`config.mk`:
```
export PLATFORM = ihp-sg13g2
export DESIGN_NAME = jtkicker_snd_fifo
export DESIGN_NICKNAME = d
export VERILOG_FILES = /design/src/rtl/jtkicker_snd_fifo.sv
export SDC_FILE = /design/constraint.sdc
export NUM_CORES = 1
export LEC_CHECK = 0
export BUFFER_PORTS_ARGS = -buffer_cell sg13g2_buf_1
export CORE_MARGIN = 22
export CORE_UTILIZATION = 50
export CTS_BUF_LIST = sg13g2_buf_4
export CTS_CLUSTER_SIZE = 6
export DETAILED_ROUTE_END_ITERATION = 12
export HOLD_SLACK_MARGIN = 0.1
export MAX_ROUTING_LAYER = Metal4
export PLACE_DENSITY = 0.73
export SYNTH_ARGS = -nofsm -noshare
export SYNTH_HDL_FRONTEND = slang
export SYNTH_SLANG_ARGS = --single-unit
```
`constraint.sdc`:
```
create_clock -name clk -period 1.1 [get_ports clk]
set_input_delay 0.165 -clock clk [delete_from_list [all_inputs] [get_ports clk]]
set_output_delay 0.165 -clock clk [all_outputs]
set_load 0.01 [all_outputs]
```
`src/rtl/jtkicker_snd_fifo.sv`:
```
// Main-to-sound command FIFO: queues main CPU writes, pops on the trailing edge of the
// sound CPU latch read, and drives the sound CPU interrupt in level or edge mode.
module jtkicker_snd_fifo #(
    parameter int DW        = 8,
    parameter int AW        = 2,
    parameter int IRQ_LEVEL = 0,
    parameter int HOLD_LAST = 1
) (
    input  logic          clk,
    input  logic          rst,
    input  logic [DW-1:0] main_dout,
    input  logic          m2s_wr,
    input  logic          snd_rd,
    input  logic          irq_ack,
    input  logic          stat_rd,
    output logic [DW-1:0] snd_dout,
    output logic          int_n,
    output logic [AW:0]   fill,
    output logic          empty,
    output logic          full,
    output logic          ovf
);

    localparam int            DEPTH     = 1 << AW;
    localparam int            PW        = (AW == 0) ? 1 : AW;
    localparam logic [AW:0]   FULL_CNT  = (AW+1)'(DEPTH);
    localparam logic [AW:0]   ONE       = (AW+1)'(1);
    // With a single entry the pointers never move, so the increment collapses to zero.
    localparam logic [PW-1:0] PINC      = (AW == 0) ? PW'(0) : PW'(1);
    localparam logic [DW-1:0] RESET_OUT = {DW{HOLD_LAST == 0}};

    // Strobe semantics: m2s_wr pushes once per high cycle; snd_rd and stat_rd act on
    // their falling edge so the CPU sees stable data for the whole bus cycle.
    logic [DW-1:0] mem [0:(1<<PW)-1];
    logic [PW-1:0] wr_ptr, rd_ptr, wr_ptr_next, rd_ptr_next;
    logic [AW:0]   fill_next;
    logic          snd_rd_l, stat_rd_l;
    logic          pending, pending_next;
    logic          pop_edge, clr_edge;
    logic          do_push, do_pop, overflow;
    logic [DW-1:0] head_next, dout_next;
    logic          int_n_next;

    always_comb begin
        pop_edge = snd_rd_l & ~snd_rd;
        clr_edge = stat_rd_l & ~stat_rd;
        do_pop   = pop_edge & ~empty;
        // A pop in the same cycle frees a slot, so a write to a full FIFO still lands.
        do_push  = m2s_wr & (~full | do_pop);
        overflow = m2s_wr & full & ~do_pop;
    end

    always_comb begin
        fill_next   = fill;
        wr_ptr_next = wr_ptr;
        rd_ptr_next = rd_ptr;
        if (do_push) wr_ptr_next = wr_ptr + PINC;
        if (do_pop)  rd_ptr_next = rd_ptr + PINC;
        case ({do_push, do_pop})
            2'b10:   fill_next = fill + ONE;
            2'b01:   fill_next = fill - ONE;
            default: fill_next = fill;
        endcase
    end

    always_comb begin
        // The entry being written this cycle becomes the head when it lands in the head slot.
        head_next = mem[rd_ptr_next];
        if (do_push && (wr_ptr == rd_ptr_next)) head_next = main_dout;
        dout_next = snd_dout;
        if (fill_next != '0)     dout_next = head_next;
        else if (HOLD_LAST == 0) dout_next = '1;
    end

    always_comb begin
        pending_next = pending;
        if (irq_ack) pending_next = 1'b0;
        if (do_push) pending_next = 1'b1;
        if (IRQ_LEVEL != 0) int_n_next = (fill_next == '0);
        else                int_n_next = ~pending_next;
    end

    always_ff @(posedge clk) begin
        if (do_push) mem[wr_ptr] <= main_dout;
    end

    always_ff @(posedge clk or posedge rst) begin
        if (rst) begin
            wr_ptr    <= '0;
            rd_ptr    <= '0;
            fill      <= '0;
            empty     <= 1'b1;
            full      <= 1'b0;
            ovf       <= 1'b0;
            pending   <= 1'b0;
            int_n     <= 1'b1;
            snd_dout  <= RESET_OUT;
            snd_rd_l  <= 1'b0;
            stat_rd_l <= 1'b0;
        end else begin
            wr_ptr    <= wr_ptr_next;
            rd_ptr    <= rd_ptr_next;
            fill      <= fill_next;
            empty     <= (fill_next == '0);
            full      <= (fill_next == FULL_CNT);
            pending   <= pending_next;
            int_n     <= int_n_next;
            snd_dout  <= dout_next;
            snd_rd_l  <= snd_rd;
            stat_rd_l <= stat_rd;
            // Setting wins over a same-cycle status-read clear.
            if (overflow)      ovf <= 1'b1;
            else if (clr_edge) ovf <= 1'b0;
        end
    end

endmodule
```
`ihp-sg13g2_excerpts/config.mk`:
```
# From ihp-sg13g2/config.mk (excerpt)
# A value set with ?= is a default, which the design's own settings replace.
export DONT_USE_CELLS += \
sg13g2_lgcp_1 \
sg13g2_sighold \
sg13g2_slgcp_1 \
sg13g2_dfrbp_2
export MIN_ROUTING_LAYER    ?= Metal2
export MAX_ROUTING_LAYER    ?= Metal5
```
`ihp-sg13g2_excerpts/tech.lef`:
```
# From ihp-sg13g2/lef/sg13g2_tech.lef (excerpt)
LAYER Metal1
  TYPE ROUTING ;
  DIRECTION HORIZONTAL ;
  PITCH 0.42 ;
  WIDTH 0.16 ;
END Metal1
LAYER Metal2
  TYPE ROUTING ;
  DIRECTION VERTICAL ;
  PITCH 0.48 ;
  WIDTH 0.20 ;
END Metal2
LAYER Metal3
  TYPE ROUTING ;
  DIRECTION HORIZONTAL ;
  PITCH 0.42 ;
  WIDTH 0.20 ;
END Metal3
LAYER Metal4
  TYPE ROUTING ;
  DIRECTION VERTICAL ;
  PITCH 0.48 ;
  WIDTH 0.20 ;
END Metal4
LAYER Metal5
  TYPE ROUTING ;
  DIRECTION HORIZONTAL ;
  PITCH 0.42 ;
  WIDTH 0.20 ;
END Metal5
# From ihp-sg13g2/lef/sg13g2_stdcell.lef (excerpt)
SITE CoreSite
  CLASS CORE ;
  SIZE 0.48 BY 3.78 ;
END CoreSite
```
`ihp-sg13g2_excerpts/setRC.tcl`:
```
# From ihp-sg13g2/setRC.tcl (excerpt)
# Resistance in kohm and capacitance in pF, per um of wire. Final timing uses extracted values instead.
set_layer_rc -layer Metal2 -resistance 2.53519E-03 -capacitance 1.69121E-04
set_layer_rc -layer Metal3 -resistance 1.54329E-03 -capacitance 1.82832E-04
set_layer_rc -layer Metal4 -resistance 6.31424E-04 -capacitance 1.66454E-04
set_layer_rc -layer Metal5 -resistance 6.84051E-04 -capacitance 8.57431E-05
set_wire_rc -signal -resistance 2.07259E-03 -capacitance 1.73072E-04
set_wire_rc -clock -resistance 2.48603E-03 -capacitance 1.44812E-04
```
`ihp-sg13g2_excerpts/cells.lib`:
```
/* An excerpt, not the whole library; the values are those that the flow read. Cells: for some kinds
   of gate, the type with the most instances after synthesis of run 1. It also covers part of the
   worst setup path after synthesis of run 1. Some of that path's arcs have their delay table, with
   only the index points near the path's slews and loads. Other cells, attributes and tables are
   omitted. */
/* ihp-sg13g2/lib/sg13g2_stdcell_typ_1p20V_25C.lib */
library (sg13g2_stdcell_typ_1p20V_25C) {
  delay_model : table_lookup;
  capacitive_load_unit (1,pf);
  leakage_power_unit : "1pW";
  time_unit : "1ns";
  voltage_unit : "1V";
  nom_temperature : 25;
  nom_voltage : 1.2;
  operating_conditions (sg13g2_stdcell_typ_1p20V_25C) {
    process : 1;
    temperature : 25;
    voltage : 1.2;
  }
  lu_table_template (TIMING_DELAY_7x7ds1) {
    variable_1 : input_net_transition;
    variable_2 : total_output_net_capacitance;
  }
  cell (sg13g2_a21oi_2) {
    area : 14.5152;
    pin (Y) {
      direction : "output";
      function : "!((A1*A2)+B1)";
      timing () {
        related_pin : "A2";
        timing_sense : negative_unate;
        timing_type : combinational;
        cell_rise (TIMING_DELAY_7x7ds1) {
          index_1 ("0.0186, 0.0966");
          index_2 ("0.001, 0.0468, 0.078");
          values ( \
            "0.0509954, 0.185723, 0.276053", \
            "0.0785486, 0.218856, 0.309313" \
          );
        }
      }
    }
    pin (A1) {
      direction : "input";
      capacitance : 0.00581304;
      rise_capacitance : 0.00575811;
      fall_capacitance : 0.00586796;
    }
    pin (A2) {
      direction : "input";
      capacitance : 0.00608028;
      rise_capacitance : 0.00617136;
      fall_capacitance : 0.0059892;
    }
    pin (B1) {
      direction : "input";
      capacitance : 0.00564011;
      rise_capacitance : 0.00578165;
      fall_capacitance : 0.00549856;
    }
  }
  cell (sg13g2_buf_8) {
    area : 23.5872;
    pin (X) {
      direction : "output";
      function : "A";
      timing () {
        related_pin : "A";
        timing_sense : positive_unate;
        timing_type : combinational;
        cell_fall (TIMING_DELAY_7x7ds1) {
          index_1 ("0.0186, 0.0966");
          index_2 ("0.001, 0.1872");
          values ( \
            "0.0630408, 0.128584", \
            "0.100198, 0.166951" \
          );
        }
      }
    }
    pin (A) {
      direction : "input";
      capacitance : 0.00856578;
      rise_capacitance : 0.00870885;
      fall_capacitance : 0.00842272;
    }
  }
  cell (sg13g2_dfrbpq_1) {
    area : 48.9888;
    cell_leakage_power : 510.516;
    pin (Q) {
      direction : "output";
      function : "IQ";
      timing () {
        related_pin : "CLK";
        timing_sense : non_unate;
        timing_type : rising_edge;
        cell_rise (TIMING_DELAY_7x7ds1) {
          index_1 ("0.0186, 0.0966");
          index_2 ("0.001, 0.0234");
          values ( \
            "0.156312, 0.221556", \
            "0.193883, 0.259702" \
          );
        }
      }
    }
    pin (CLK) {
      direction : "input";
      capacitance : 0.00276968;
      rise_capacitance : 0.00296935;
      fall_capacitance : 0.00253673;
    }
    pin (D) {
      direction : "input";
      capacitance : 0.00141962;
      rise_capacitance : 0.00140953;
      fall_capacitance : 0.00142972;
    }
    pin (RESET_B) {
      direction : "input";
      capacitance : 0.00508666;
      rise_capacitance : 0.00509659;
      fall_capacitance : 0.00507838;
    }
    ff (IQ,IQN) {
      clear : "RESET_B'";
      clocked_on : "CLK";
      next_state : "D";
    }
  }
  cell (sg13g2_mux2_1) {
    area : 18.144;
    cell_leakage_power : 246.339;
    pin (X) {
      direction : "output";
      function : "(!S*A0)+(S*A1)";
    }
    pin (A0) {
      direction : "input";
      capacitance : 0.00278055;
      rise_capacitance : 0.00282301;
      fall_capacitance : 0.00273808;
    }
    pin (A1) {
      direction : "input";
      capacitance : 0.00288461;
      rise_capacitance : 0.0029269;
      fall_capacitance : 0.00284232;
    }
    pin (S) {
      direction : "input";
      capacitance : 0.00505031;
      rise_capacitance : 0.00509659;
      fall_capacitance : 0.00500403;
    }
  }
  cell (sg13g2_nand3b_1) {
    area : 12.7008;
    pin (Y) {
      direction : "output";
      function : "!(!A_N*B*C)";
      timing () {
        related_pin : "C";
        timing_sense : negative_unate;
        timing_type : combinational;
        cell_fall (TIMING_DELAY_7x7ds1) {
          index_1 ("0.0186, 0.0966");
          index_2 ("0.001, 0.0234");
          values ( \
            "0.0602347, 0.196311", \
            "0.0852217, 0.226951" \
          );
        }
      }
    }
    pin (A_N) {
      direction : "input";
      capacitance : 0.00222256;
      rise_capacitance : 0.00225252;
      fall_capacitance : 0.00219259;
    }
    pin (B) {
      direction : "input";
      capacitance : 0.00297309;
      rise_capacitance : 0.00307879;
      fall_capacitance : 0.00286738;
    }
    pin (C) {
      direction : "input";
      capacitance : 0.00298984;
      rise_capacitance : 0.00311115;
      fall_capacitance : 0.00286853;
    }
  }
  cell (sg13g2_nor2_1) {
    area : 7.2576;
    cell_leakage_power : 82.9235;
    pin (Y) {
      direction : "output";
      function : "!(A+B)";
    }
    pin (A) {
      direction : "input";
      capacitance : 0.00304068;
      rise_capacitance : 0.00301218;
      fall_capacitance : 0.00306918;
    }
    pin (B) {
      direction : "input";
      capacitance : 0.00291906;
      rise_capacitance : 0.00299277;
      fall_capacitance : 0.00284534;
    }
  }
  cell (sg13g2_or3_1) {
    area : 12.7008;
    cell_leakage_power : 121.923;
    pin (X) {
      direction : "output";
      function : "(A+B+C)";
    }
    pin (A) {
      direction : "input";
      capacitance : 0.00259423;
      rise_capacitance : 0.00260481;
      fall_capacitance : 0.00258366;
    }
    pin (B) {
      direction : "input";
      capacitance : 0.00252763;
      rise_capacitance : 0.00256438;
      fall_capacitance : 0.00249088;
    }
    pin (C) {
      direction : "input";
      capacitance : 0.00240308;
      rise_capacitance : 0.00249939;
      fall_capacitance : 0.00230678;
    }
  }
}
```
* The excerpt's cells in the synthesized netlist of run 1 *
instances and area
  library cell      count  total area (µm²)
  dfrbpq_1          54     2645.4
  mux2_1            40     725.8
  or3_1             20     254.0
  nor2_1            19     137.9
  nand3b_1          18     228.6
  buf_8             1      23.6
  a21oi_2           1      14.5
  other types (25)  125    1242.5
  all cells         278    5272.3

* Slew, load and delay along the worst setup path after synthesis of run 1 *
Ideal clock, no wire load.

launch
  path kind = register -> register
  clock arrival at the launching flip-flop = 0.0000 ns

arc by arc
  library cell  timing arc  edge in and out  input slew (ns)  load capacitance (pF)  cell delay (ns)
  dfrbpq_1      CLK to Q    rise to rise     0.0000           0.0083                 0.1686
  nand3b_1      C to Y      rise to fall     0.0453           0.0036                 0.0845
  buf_4         A to X      fall to fall     0.0585           0.0219                 0.0962
  buf_8         A to X      fall to fall     0.0328           0.0290                 0.0797
  a21oi_2       A2 to Y     fall to rise     0.0268           0.0203                 0.1108
  inv_2         A to Y      rise to fall     0.1096           0.0085                 0.0500
  nor3_2        C to Y      fall to rise     0.0345           0.0408                 0.2320
  mux2_1        S to X      rise to fall     0.2860           0.0014                 0.2165

end of the path
  arrival = 1.0384 ns
  required time = 0.9783 ns
  slack = -0.0601 ns

==> flow_metrics.tcl, run 1 <==
set metrics [dict create \
    die-area_mm2 0.0215 \
    antenna_found_initial 0 \
    fmaxAchievable_mhz 799 \
    wl_metal3_um 4310 \
    endpoint_kind "flop" \
    clkTransAtPathRegs_ns 0.05 \
    syn_area_mm2 0.00527 \
    grt-ovfl-total 0 \
    viasPerCell 5.87 \
    ys_types 32 \
    finalSetupViolations 40 \
    num_rows 26 \
    worstSetupPathType "flop to flop" \
    post-place-ws_ns -0.261 \
    cts_max_path_buffers 2 \
    timing.final.max_slew_violations 0 \
    ys_seq_area_share_pct 50.2 \
    route.metal4.wl_um 183 \
    holdCritPathClass "primary input to flop" \
    io_pins 29 \
    grt_use_total_pct 8.96 \
    critPathRequiredTime_ns 1.21 \
    p_per_area_mw_per_mm2 1280 \
    nets 405 \
    routedWlPerCell_um 25.1 \
    clock_latency_ns 0.24 \
    fillers 509 \
    placed_area_mm2 0.00603 \
    drv_fanout 0 \
    ant_nets 0 \
    firstDrtPassIters 4 \
    cp.arrival_ns 1.36 \
    core_mm2 0.0100 \
    synth-seq-cells 54 \
    irDropWorstVdd_v 0.0114 \
    drc 0 \
    drt-metal2-wl_um 5310 \
    cts_sinks 54 \
    cts_max_level 3 \
    status "finished, violations left" \
    postSynthCellCount 278 \
    finalWorstSetupSlack_ns -0.152 \
    ctsRootBufferMaster "buf_4" \
    grt_pass1_vias 2347 \
    port_buffers 28 \
    rsz0062_at_grt "yes" \
    cts_tree "built" \
    taps 0 \
    skew_ns 0.00702 \
    tightestPinTransition_ns 0.222 \
    area_growth_pct 20.6 \
    fp.dieW_um 147 \
    gp_congestion 0.623 \
    design_area_mm2 0.00636 \
    tns_ns -3.30 \
    fin_crit_ns 1.25 \
    fin_crit_sh_pct 114 \
    initial_utilization_pct 52.5 \
    synth.avg_cell_area_um2 19.0 \
    routed_wirelength_um 9800 \
    relSlewSlack_pct 91.2 \
    cap_violations 0 \
    vias 2296 \
    num_antenna_cells 0 \
    numCtsBuffers 9 \
    hold_viol_final 0 \
    hpwl_um 7160 \
    start_kind "flop" \
    yosys_warnings 1 \
    drt_iter0_drc 86 \
    grt_max_degree 9 \
    highest_layer "Metal4" \
    grt_pass1_wl_um 15500 \
    die_h_um 147 \
    drive_above_1_share_pct 12.0 \
    power.static_leakage_nw 269 \
    failed_checks "negative setup slack" \
    cp_max_fo 7 \
]
==> report_power, final <==
group | switching, mW | internal (mW) | total (mW)
sequential | 0.434 | 3.95 | 4.38
clock | 0.429 | 0.308 | 0.737
combinational | 1.36 | 1.69 | 3.04
==> area by class of cell <==
cell class                 count  area (um2)  share of cell area [%]
multi-input combinational    185        2360                    37.1
tie                           32         232                    3.65
clock buffer                   9         131                    2.05
sequential                    54        2650                    41.6
clock inverter                 2        10.9                   0.171
inverter                      19         105                    1.65
timing repair buffer          90         876                    13.8
==> flip-flops by register name (all words and copies together) (netlist names) <==
name and flops:
rd_ptr 2, pending 1, stat_rd_l 1, int_n 1
snd_rd_l 1, empty 1, fill 3, wr_ptr 2
snd_dout 8, full 1, ovf 1, mem 32
==> per-layer routing <==
metal,up-vias,track usage [%]
Metal3,31,9.97
Metal2,1039,16.6
Metal1,1226,-
Metal5,-,-
Metal4,0,0
==> cells in the mapped netlist <==
cell type	count	share of area [%]
a21oi_1	11	1.9
xor2_1	3	0.83
inv_2	1	0.14
a21o_1	8	1.9
or3_1	20	4.8
buf_4	2	0.55
nor3_2	1	0.31
mux2_1	40	14
dfrbpq_1	54	50
nor2b_1	4	0.69
buf_2	11	1.9
a21oi_2	1	0.28
buf_1	5	0.69
buf_8	1	0.45
nand3_1	3	0.52
xnor2_1	6	1.7
nand2_1	4	0.55
tiehi	1	0.14
nor2_1	19	2.6
o21ai_1	3	0.52
inv_1	18	1.9
or4_1	8	2.2
nand4_1	8	1.7
or2_1	1	0.17
nor3_1	10	1.7
nor2_2	1	0.21
and4_1	3	0.83
a22oi_1	9	1.9
a221oi_1	1	0.28
and2_1	2	0.34
nand3b_1	18	4.3
nand2b_1	1	0.17
==> worst paths after layout <==
| check | start | endpoint | slack [ns] | depth (start not counted) |
|---|---|---|---|---|
| setup / recovery | snd_rd_l$_DFF_PP0_ | snd_dout[1]$_DFFE_PP0P_ | -0.15 | 8 |
| hold / removal | main_dout[5] | mem[3][5]$_DFFE_PP_ | 0.18 | 2 |
| setup reg to reg | snd_rd_l$_DFF_PP0_ | snd_dout[1]$_DFFE_PP0P_ | -0.15 | 8 |
| hold reg to reg | snd_dout[2]$_DFFE_PP0P_ | snd_dout[2]$_DFFE_PP0P_ | 0.30 | 2 |
| max in group asynchronous | rst | snd_dout[4]$_DFFE_PP0P_ | 0.63 | 3 |
| min in group asynchronous | rst | int_n$_DFF_PP1_ | 0.25 | 2 |
==> through the flow <==
stage / hold WS (ns) / util (%) / total power [mW] / instances
after floorplan: 0.197 / - / 6.33 / 309
after global placement: 0.267 / 60.0 / 7.25 / 369
after detailed placement: 0.267 / 60.1 / 7.37 / 370
after CTS: 0.166 / 62.9 / 8.18 / 390
after global routing: 0.156 / 63.3 / 8.62 / 391
final: 0.176 / 63.3 / 8.16 / 391
==> critical path: stages (launching register included) <==
cell and delay, ns:
dfrbpq_2 0.20, nand3b_1 0.13, buf_2 0.14, or3_1 0.15, a22oi_1 0.12, buf_2 0.14
buf_1 0.09, a21oi_2 0.06, a22oi_1 0.09
==> timing repair <==
| action | CTS | global route |
|---|---|---|
| setup buffers | 6 | 1 |
| pin swaps | 14 | 7 |
| setup endpoints to repair | 40 | 41 |
| endpoints found under the hold margin | 4 | 0 |
| resized for setup | 11 | 6 |
| hold buffers | 3 | 0 |
==> kinds of logic (layout without fill, tap and decap cells) <==
family                 after synthesis  in the layout  share of synthesized area [%]
AO/OA/AOI/OAI                       33             33                           6.74
XOR/XNOR                             9              9                           2.48
buffers and inverters               38            120                           5.58
flip-flops                          54             54                           50.2
multiplexers                        40             40                           13.8
other                                1             32                          0.138
AND/OR/NAND/NOR                    103            103                           21.1
==> cells in the final DEF (no fill, tap or decap), drive strengths merged <==
cell | synthesis | final
nand2 | 4 | 4
nand2b | 1 | 1
or2 | 1 | 1
or4 | 8 | 8
dlygate4sd3 | 0 | 3
and4 | 3 | 3
a21oi | 12 | 12
nor2b | 4 | 4
inv | 19 | 21
nand3b | 18 | 18
buf | 19 | 96
or3 | 20 | 20
tiehi | 1 | 32
a221oi | 1 | 1
mux2 | 40 | 40
nand4 | 8 | 8
dfrbpq | 54 | 54
xnor2 | 6 | 6
nor2 | 20 | 20
nand3 | 3 | 3
a21o | 8 | 8
a22oi | 9 | 9
xor2 | 3 | 3
o21ai | 3 | 3
nor3 | 11 | 11
and2 | 2 | 2
Note: power is estimated with default switching activity, not from simulation.
==> run 2: changes to the inputs <==
SETUP_SLACK_MARGIN = 0.02   (was default)
==> run 2 against run 1 <==
Effect of this change: the run still ends with negative setup slack unresolved; register-to-register slack about the same; first-iteration DRC count is 37% higher; via count rose by 2.2%; count of clock-buffer cells in the layout unchanged; critical path depth stayed put; sequential share of layout area is 1.9 points lower; die area did not move; combinational power up 7.9%; global-route usage up 0.065 points; power is 2.8% higher.
==> flow_metrics.tcl, run 2 (synthesis gave the netlist of run 1 again) <==
set metrics [dict create \
    worstSetupPathType "flop to flop" \
    rsz0062_at_grt "yes" \
    irDropWorstVdd_v 0.0176 \
    cap_violations 0 \
    taps 0 \
    die_h_um 147 \
    p_per_area_mw_per_mm2 1260 \
    critPathLaunch "empty$_DFF_PP1_" \
    viasPerCell 5.91 \
    grt_pass1_vias 2458 \
    tightestPinTransition_ns 0.421 \
    cp_max_fo 8 \
    area_growth_pct 26.3 \
    io_pins 29 \
    path_common_cell "buf_8" \
    p_switching_mw 2.27 \
    grt_use_total_pct 9.03 \
    ctsRootBufferMaster "buf_4" \
    antenna_found_initial 0 \
    cts_sinks 54 \
    clockPowerShare_pct 8.7 \
    crit_path_top_delay_cell "or4_1" \
    reg2reg_slack_ns -0.14 \
    vias 2346 \
    fmaxAchievable_mhz 808 \
    initial_utilization_pct 52.5 \
    nets 411 \
    hpwl_um 7090 \
    cts_max_path_buffers 2 \
    grt_max_degree 9 \
    port_buffers 28 \
    firstDrtPassIters 4 \
    core_mm2 0.0100 \
    post-route-util_pct 66.3 \
    r2r-end "snd_dout[7]$_DFFE_PP0P_" \
    holdCritPathClass "primary input to flop" \
    top_regs "mem x32, snd_dout x8, fill x3" \
    relSlewSlack_pct 83.2 \
    power.static_leakage_nw 256 \
    switching_share_pct 27.0 \
    final_common_cell "buf_1" \
    fin_crit_ns 1.24 \
    clkTransAtPathRegs_ns 0.05 \
    hold_viol_final 0 \
    fp.dieW_um 147 \
    regMostFlops "mem" \
    fin_crit_sh_pct 113 \
    largest_reg_flops 32 \
    die-area_mm2 0.0215 \
    grt-ovfl-total 0 \
    critPathRequiredTime_ns 1.21 \
    p_int_mw 6.12 \
    num_antenna_cells 0 \
    max_stage_delay_ns 0.20 \
    numCtsBuffers 9 \
    finalSetupViolations 44 \
    routedWlPerCell_um 25.3 \
    comb_power_share_pct 39.0 \
    drc 0 \
    endpoint_kind "flop" \
    num_rows 26 \
    drv_fanout 0 \
    drive_above_1_share_pct 12.8 \
    clock_latency_ns 0.23 \
    drt_iter0_drc 118 \
    failed_checks "negative setup slack" \
    endpoint "snd_dout[7]$_DFFE_PP0P_" \
    gp_congestion 0.608 \
    cts_max_level 3 \
    r2r_cells 8 \
    cp_cell_sequence "nand3b_1, buf_8, buf_8, buf_2, mux2_1, nor2_1, or4_1, a22oi_1" \
    routed_wirelength_um 10000 \
    seqPwrFrac_pct 52.3 \
    start_kind "flop" \
    status "finished, violations left" \
    holdPathStages 2 \
    cp.arrival_ns 1.35 \
    r2r-start "empty$_DFF_PP1_" \
    grt_pass1_wl_um 15600 \
    finalWorstSetupSlack_ns -0.138 \
    cts_tree "built" \
    finalPower_mw 8.39 \
    skew_ns 0.00484 \
    final_cell_mix "65 x buf_1, 54 x dfrbpq_1, 40 x mux2_1, 32 x tiehi, 20 x or3_1" \
    ant_nets 0 \
    timing.final.max_slew_violations 0 \
]
[run 2: repair_timing]
action / in CTS / in global routing
endpoints found under the setup margin: 42 / 47
resized for setup: 16 / 12
setup buffers: 7 / 2
hold buffers: 3 / 0
pin swaps: 20 / 8
endpoints found under the hold margin: 4 / 0
[run 2: area by class of cell]
type                            count  area, um2
Multi-Input combinational cell    185       2380
Timing Repair Buffer               96       1150
Sequential cell                    54       2650
Tie cell                           32        232
Clock buffer                        9        131
Fill cell                         495       3390
Clock inverter                      2       10.9
Inverter                           19        111
[run 2: power by group through the flow]
stage               Clock (mW)  Sequential (mW)  Combinational [mW]
floorplan                    0             4.32                2.01
global placement             0             4.39                2.93
detailed placement           0             4.42                2.99
CTS                      0.750             4.39                3.14
global route             0.812             4.47                3.55
finish                   0.729             4.39                3.28
[run 2: routing by layer]
metal,global-route usage (%),wire length [um]
Metal3,9.79,4180
Metal4,0,283
Metal5,-,0
Metal2,17.0,5580
[run 2: worst min path at each step]
stage,slack (ns),endpoint,start
final,0.18,mem[3][3]$_DFFE_PP_,main_dout[3]
after global routing,0.16,mem[3][3]$_DFFE_PP_,main_dout[3]
after CTS,0.17,mem[3][3]$_DFFE_PP_,main_dout[3]
after detailed placement,0.27,stat_rd_l$_DFF_PP0_,stat_rd
after global placement,0.27,stat_rd_l$_DFF_PP0_,stat_rd
after floorplan,0.20,snd_rd_l$_DFF_PP0_,snd_rd
[run 2: critical path, delay by kind of cell, from the launching register on]
kind                   cells  cell delay (ns)
AOI/OAI and AO/OA          1             0.07
and+or+nand+nor            3             0.40
DFF                        1             0.19
muxes                      1             0.15
buffers and inverters      3             0.31
[run 2: metrics by stage]
stage	setup TNS (ns)	std cells	hold slack [ns]	setup slack, ns	cell area [um2]
4_1_cts	-2.44	397	0.170	-0.100	6580
5_1_grt	-7.58	397	0.158	-0.222	6660
2_1_floorplan	-0.931	309	0.197	-0.0601	5500
3_5_place_dp	-5.19	376	0.270	-0.172	6170
3_3_place_gp	-4.84	376	0.267	-0.155	6170
6_report	-3.83	397	0.183	-0.138	6660
==> run 3: changes to the inputs <==
CTS_CLUSTER_SIZE = default   (was 6)
PLACE_DENSITY = 0.74   (was 0.73)
==> run 3 against run 2 <==
Effect of this change: the run still ends with negative setup slack unresolved; fmax up 4.8%; die area unchanged; combinational power down 5%; wire length down 2.8%; clock skew up 0.0023 ns; non-clock buffer count up 4; worst setup slack better by 0.057 ns; critical path depth down 1; register-to-register slack better by 0.06 ns; power down 2.2%; largest power group unchanged.
==> flow_metrics.tcl, run 3 (synthesis gave the netlist of run 1 again) <==
set metrics [dict create \
    whs_ns 0.185 \
    start_kind "flop" \
    cp_top_family "buffers and inverters" \
    port_buffers 28 \
    initial_utilization_pct 52.5 \
    power.static_leakage_nw 261 \
    final_cell_mix "67 x buf_1, 54 x dfrbpq_1, 40 x mux2_1, 32 x tiehi, 20 x inv_1" \
    area_growth_pct 22.2 \
    die_h_um 147 \
    worst-path-buf-inv 2 \
    cts_max_path_buffers 2 \
    cap_violations 0 \
    routed_wirelength_um 9770 \
    nets 415 \
    fp.dieW_um 147 \
    finalWorstSetupSlack_ns -0.0811 \
    gp_congestion 0.620 \
    endpoint_kind "flop" \
    grt_use_total_pct 8.84 \
    grt_pass1_vias 2449 \
    fin_crit_sh_pct 107 \
    vias 2365 \
    num_antenna_cells 0 \
    drv_fanout 0 \
    drt_iter0_drc 167 \
    fin_crit_ns 1.18 \
    antenna_found_initial 0 \
    firstDrtPassIters 4 \
    finalSetupViolations 41 \
    regMostFlops "mem" \
    final_common_cell "buf_1" \
    routedWlPerCell_um 24.4 \
    clock_latency_ns 0.24 \
    rsz0062_at_grt "yes" \
    cts_tree "built" \
    cp_cell_sequence "nand3b_1, buf_2, or3_1, a22oi_1, buf_4, a21oi_2, a22oi_1" \
    grt-ovfl-total 0 \
    path_common_cell "a22oi_1" \
    fmaxAchievable_mhz 847 \
    largest_reg_flops 32 \
    top_regs "mem x32, snd_dout x8, fill x3" \
    ctsRootBufferMaster "buf_4" \
    max_stage_delay_ns 0.19 \
    irDropWorstVdd_v 0.0115 \
    ant_nets 0 \
    taps 0 \
    critPathRequiredTime_ns 1.21 \
    cp_max_fo 8 \
    cp.arrival_ns 1.29 \
    grt_pass1_wl_um 15300 \
    crit_path_top_delay_cell "dfrbpq_1" \
    skew_ns 0.00711 \
    hold_viol_final 0 \
    numCtsBuffers 9 \
    cts_sinks 54 \
    hpwl_um 7260 \
    clkTransAtPathRegs_ns 0.05 \
    grt_max_degree 9 \
    holdCritPathClass "primary input to flop" \
    num_rows 26 \
    worstSetupPathType "flop to flop" \
    failed_checks "negative setup slack" \
    p_per_area_mw_per_mm2 1270 \
    cts_max_level 3 \
    tns_ns -1.48 \
    die-area_mm2 0.0215 \
    drive_above_1_share_pct 13.2 \
    core_mm2 0.0100 \
    drc 0 \
    viasPerCell 5.90 \
    io_pins 29 \
    status "finished, violations left" \
    finalPower_mw 8.21 \
    timing.final.max_slew_violations 0 \
    tightestPinTransition_ns 0.303 \
    relSlewSlack_pct 87.9 \
]
run 3: changes by cell type in the layout (fill, tap and decap cells not counted), sizes merged:
cell  change
buf       +4
run 3: final cells by class:
type	count	area, um2
Fill cell	509	3600
Sequential cell	54	2650
Clock buffer	9	131
Clock inverter	2	10.9
Timing Repair Buffer	100	943
Inverter	19	105
Multi-Input combinational cell	185	2380
Tie cell	32	232
run 3: metal layers:
layer / wire length (um) / up-vias / global-route usage [%]
Metal5: 0 / - / -
Metal3: 4250 / 55 / 9.94
Metal2: 5100 / 1063 / 16.0
Metal1: - / 1247 / -
Metal4: 421 / 0 / 0.216
run 3: timing repair:
action,in CTS,in global routing
endpoints found under the setup margin,42,46
gates resized for setup,14,5
pin swaps,20,6
setup buffers,8,3
hold buffers,3,0
endpoints found under the hold margin,4,0
run 3: worst register-to-register path: stages (launching register included):
cell and delay (ns):
dfrbpq_1 0.19, nand3b_1 0.13, buf_2 0.15, or3_1 0.15
a22oi_1 0.11, buf_4 0.16, a21oi_2 0.07, a22oi_1 0.09
run 3: power by group:
part | internal, mW | switching (mW)
logic | 1.74 | 1.37
registers | 3.95 | 0.423
clock network | 0.307 | 0.420
run 3: through the flow:
| step | cell area [um2] | utilization [%] | std cells | setup WS [ns] |
|---|---|---|---|---|
| 6_report | 6440 | 64.1 | 401 | -0.0811 |
| 3_3_place_gp | 6120 | 60.9 | 380 | -0.146 |
| 3_5_place_dp | 6120 | 60.9 | 380 | -0.190 |
| 5_1_grt | 6440 | 64.1 | 401 | -0.183 |
| 2_1_floorplan | 5500 | - | 309 | -0.0601 |
| 4_1_cts | 6440 | 64.0 | 402 | -0.102 |
run 3: path summary, 6_finish.rpt:
check                                         from                      end  slack (ns)  cells after the start
worst min register to register   pending$_DFF_PP0_        pending$_DFF_PP0_        0.30                      2
min in group asynchronous                      rst    wr_ptr[0]$_DFFE_PP0P_        0.28                      2
worst min-delay path                  main_dout[3]      mem[2][3]$_DFFE_PP_        0.18                      2
max in group asynchronous                      rst  snd_dout[2]$_DFFE_PP0P_        0.61                      3
worst max-delay path            snd_rd_l$_DFF_PP0_  snd_dout[3]$_DFFE_PP0P_       -0.08                      7
worst max register to register  snd_rd_l$_DFF_PP0_  snd_dout[3]$_DFFE_PP0P_       -0.08                      7
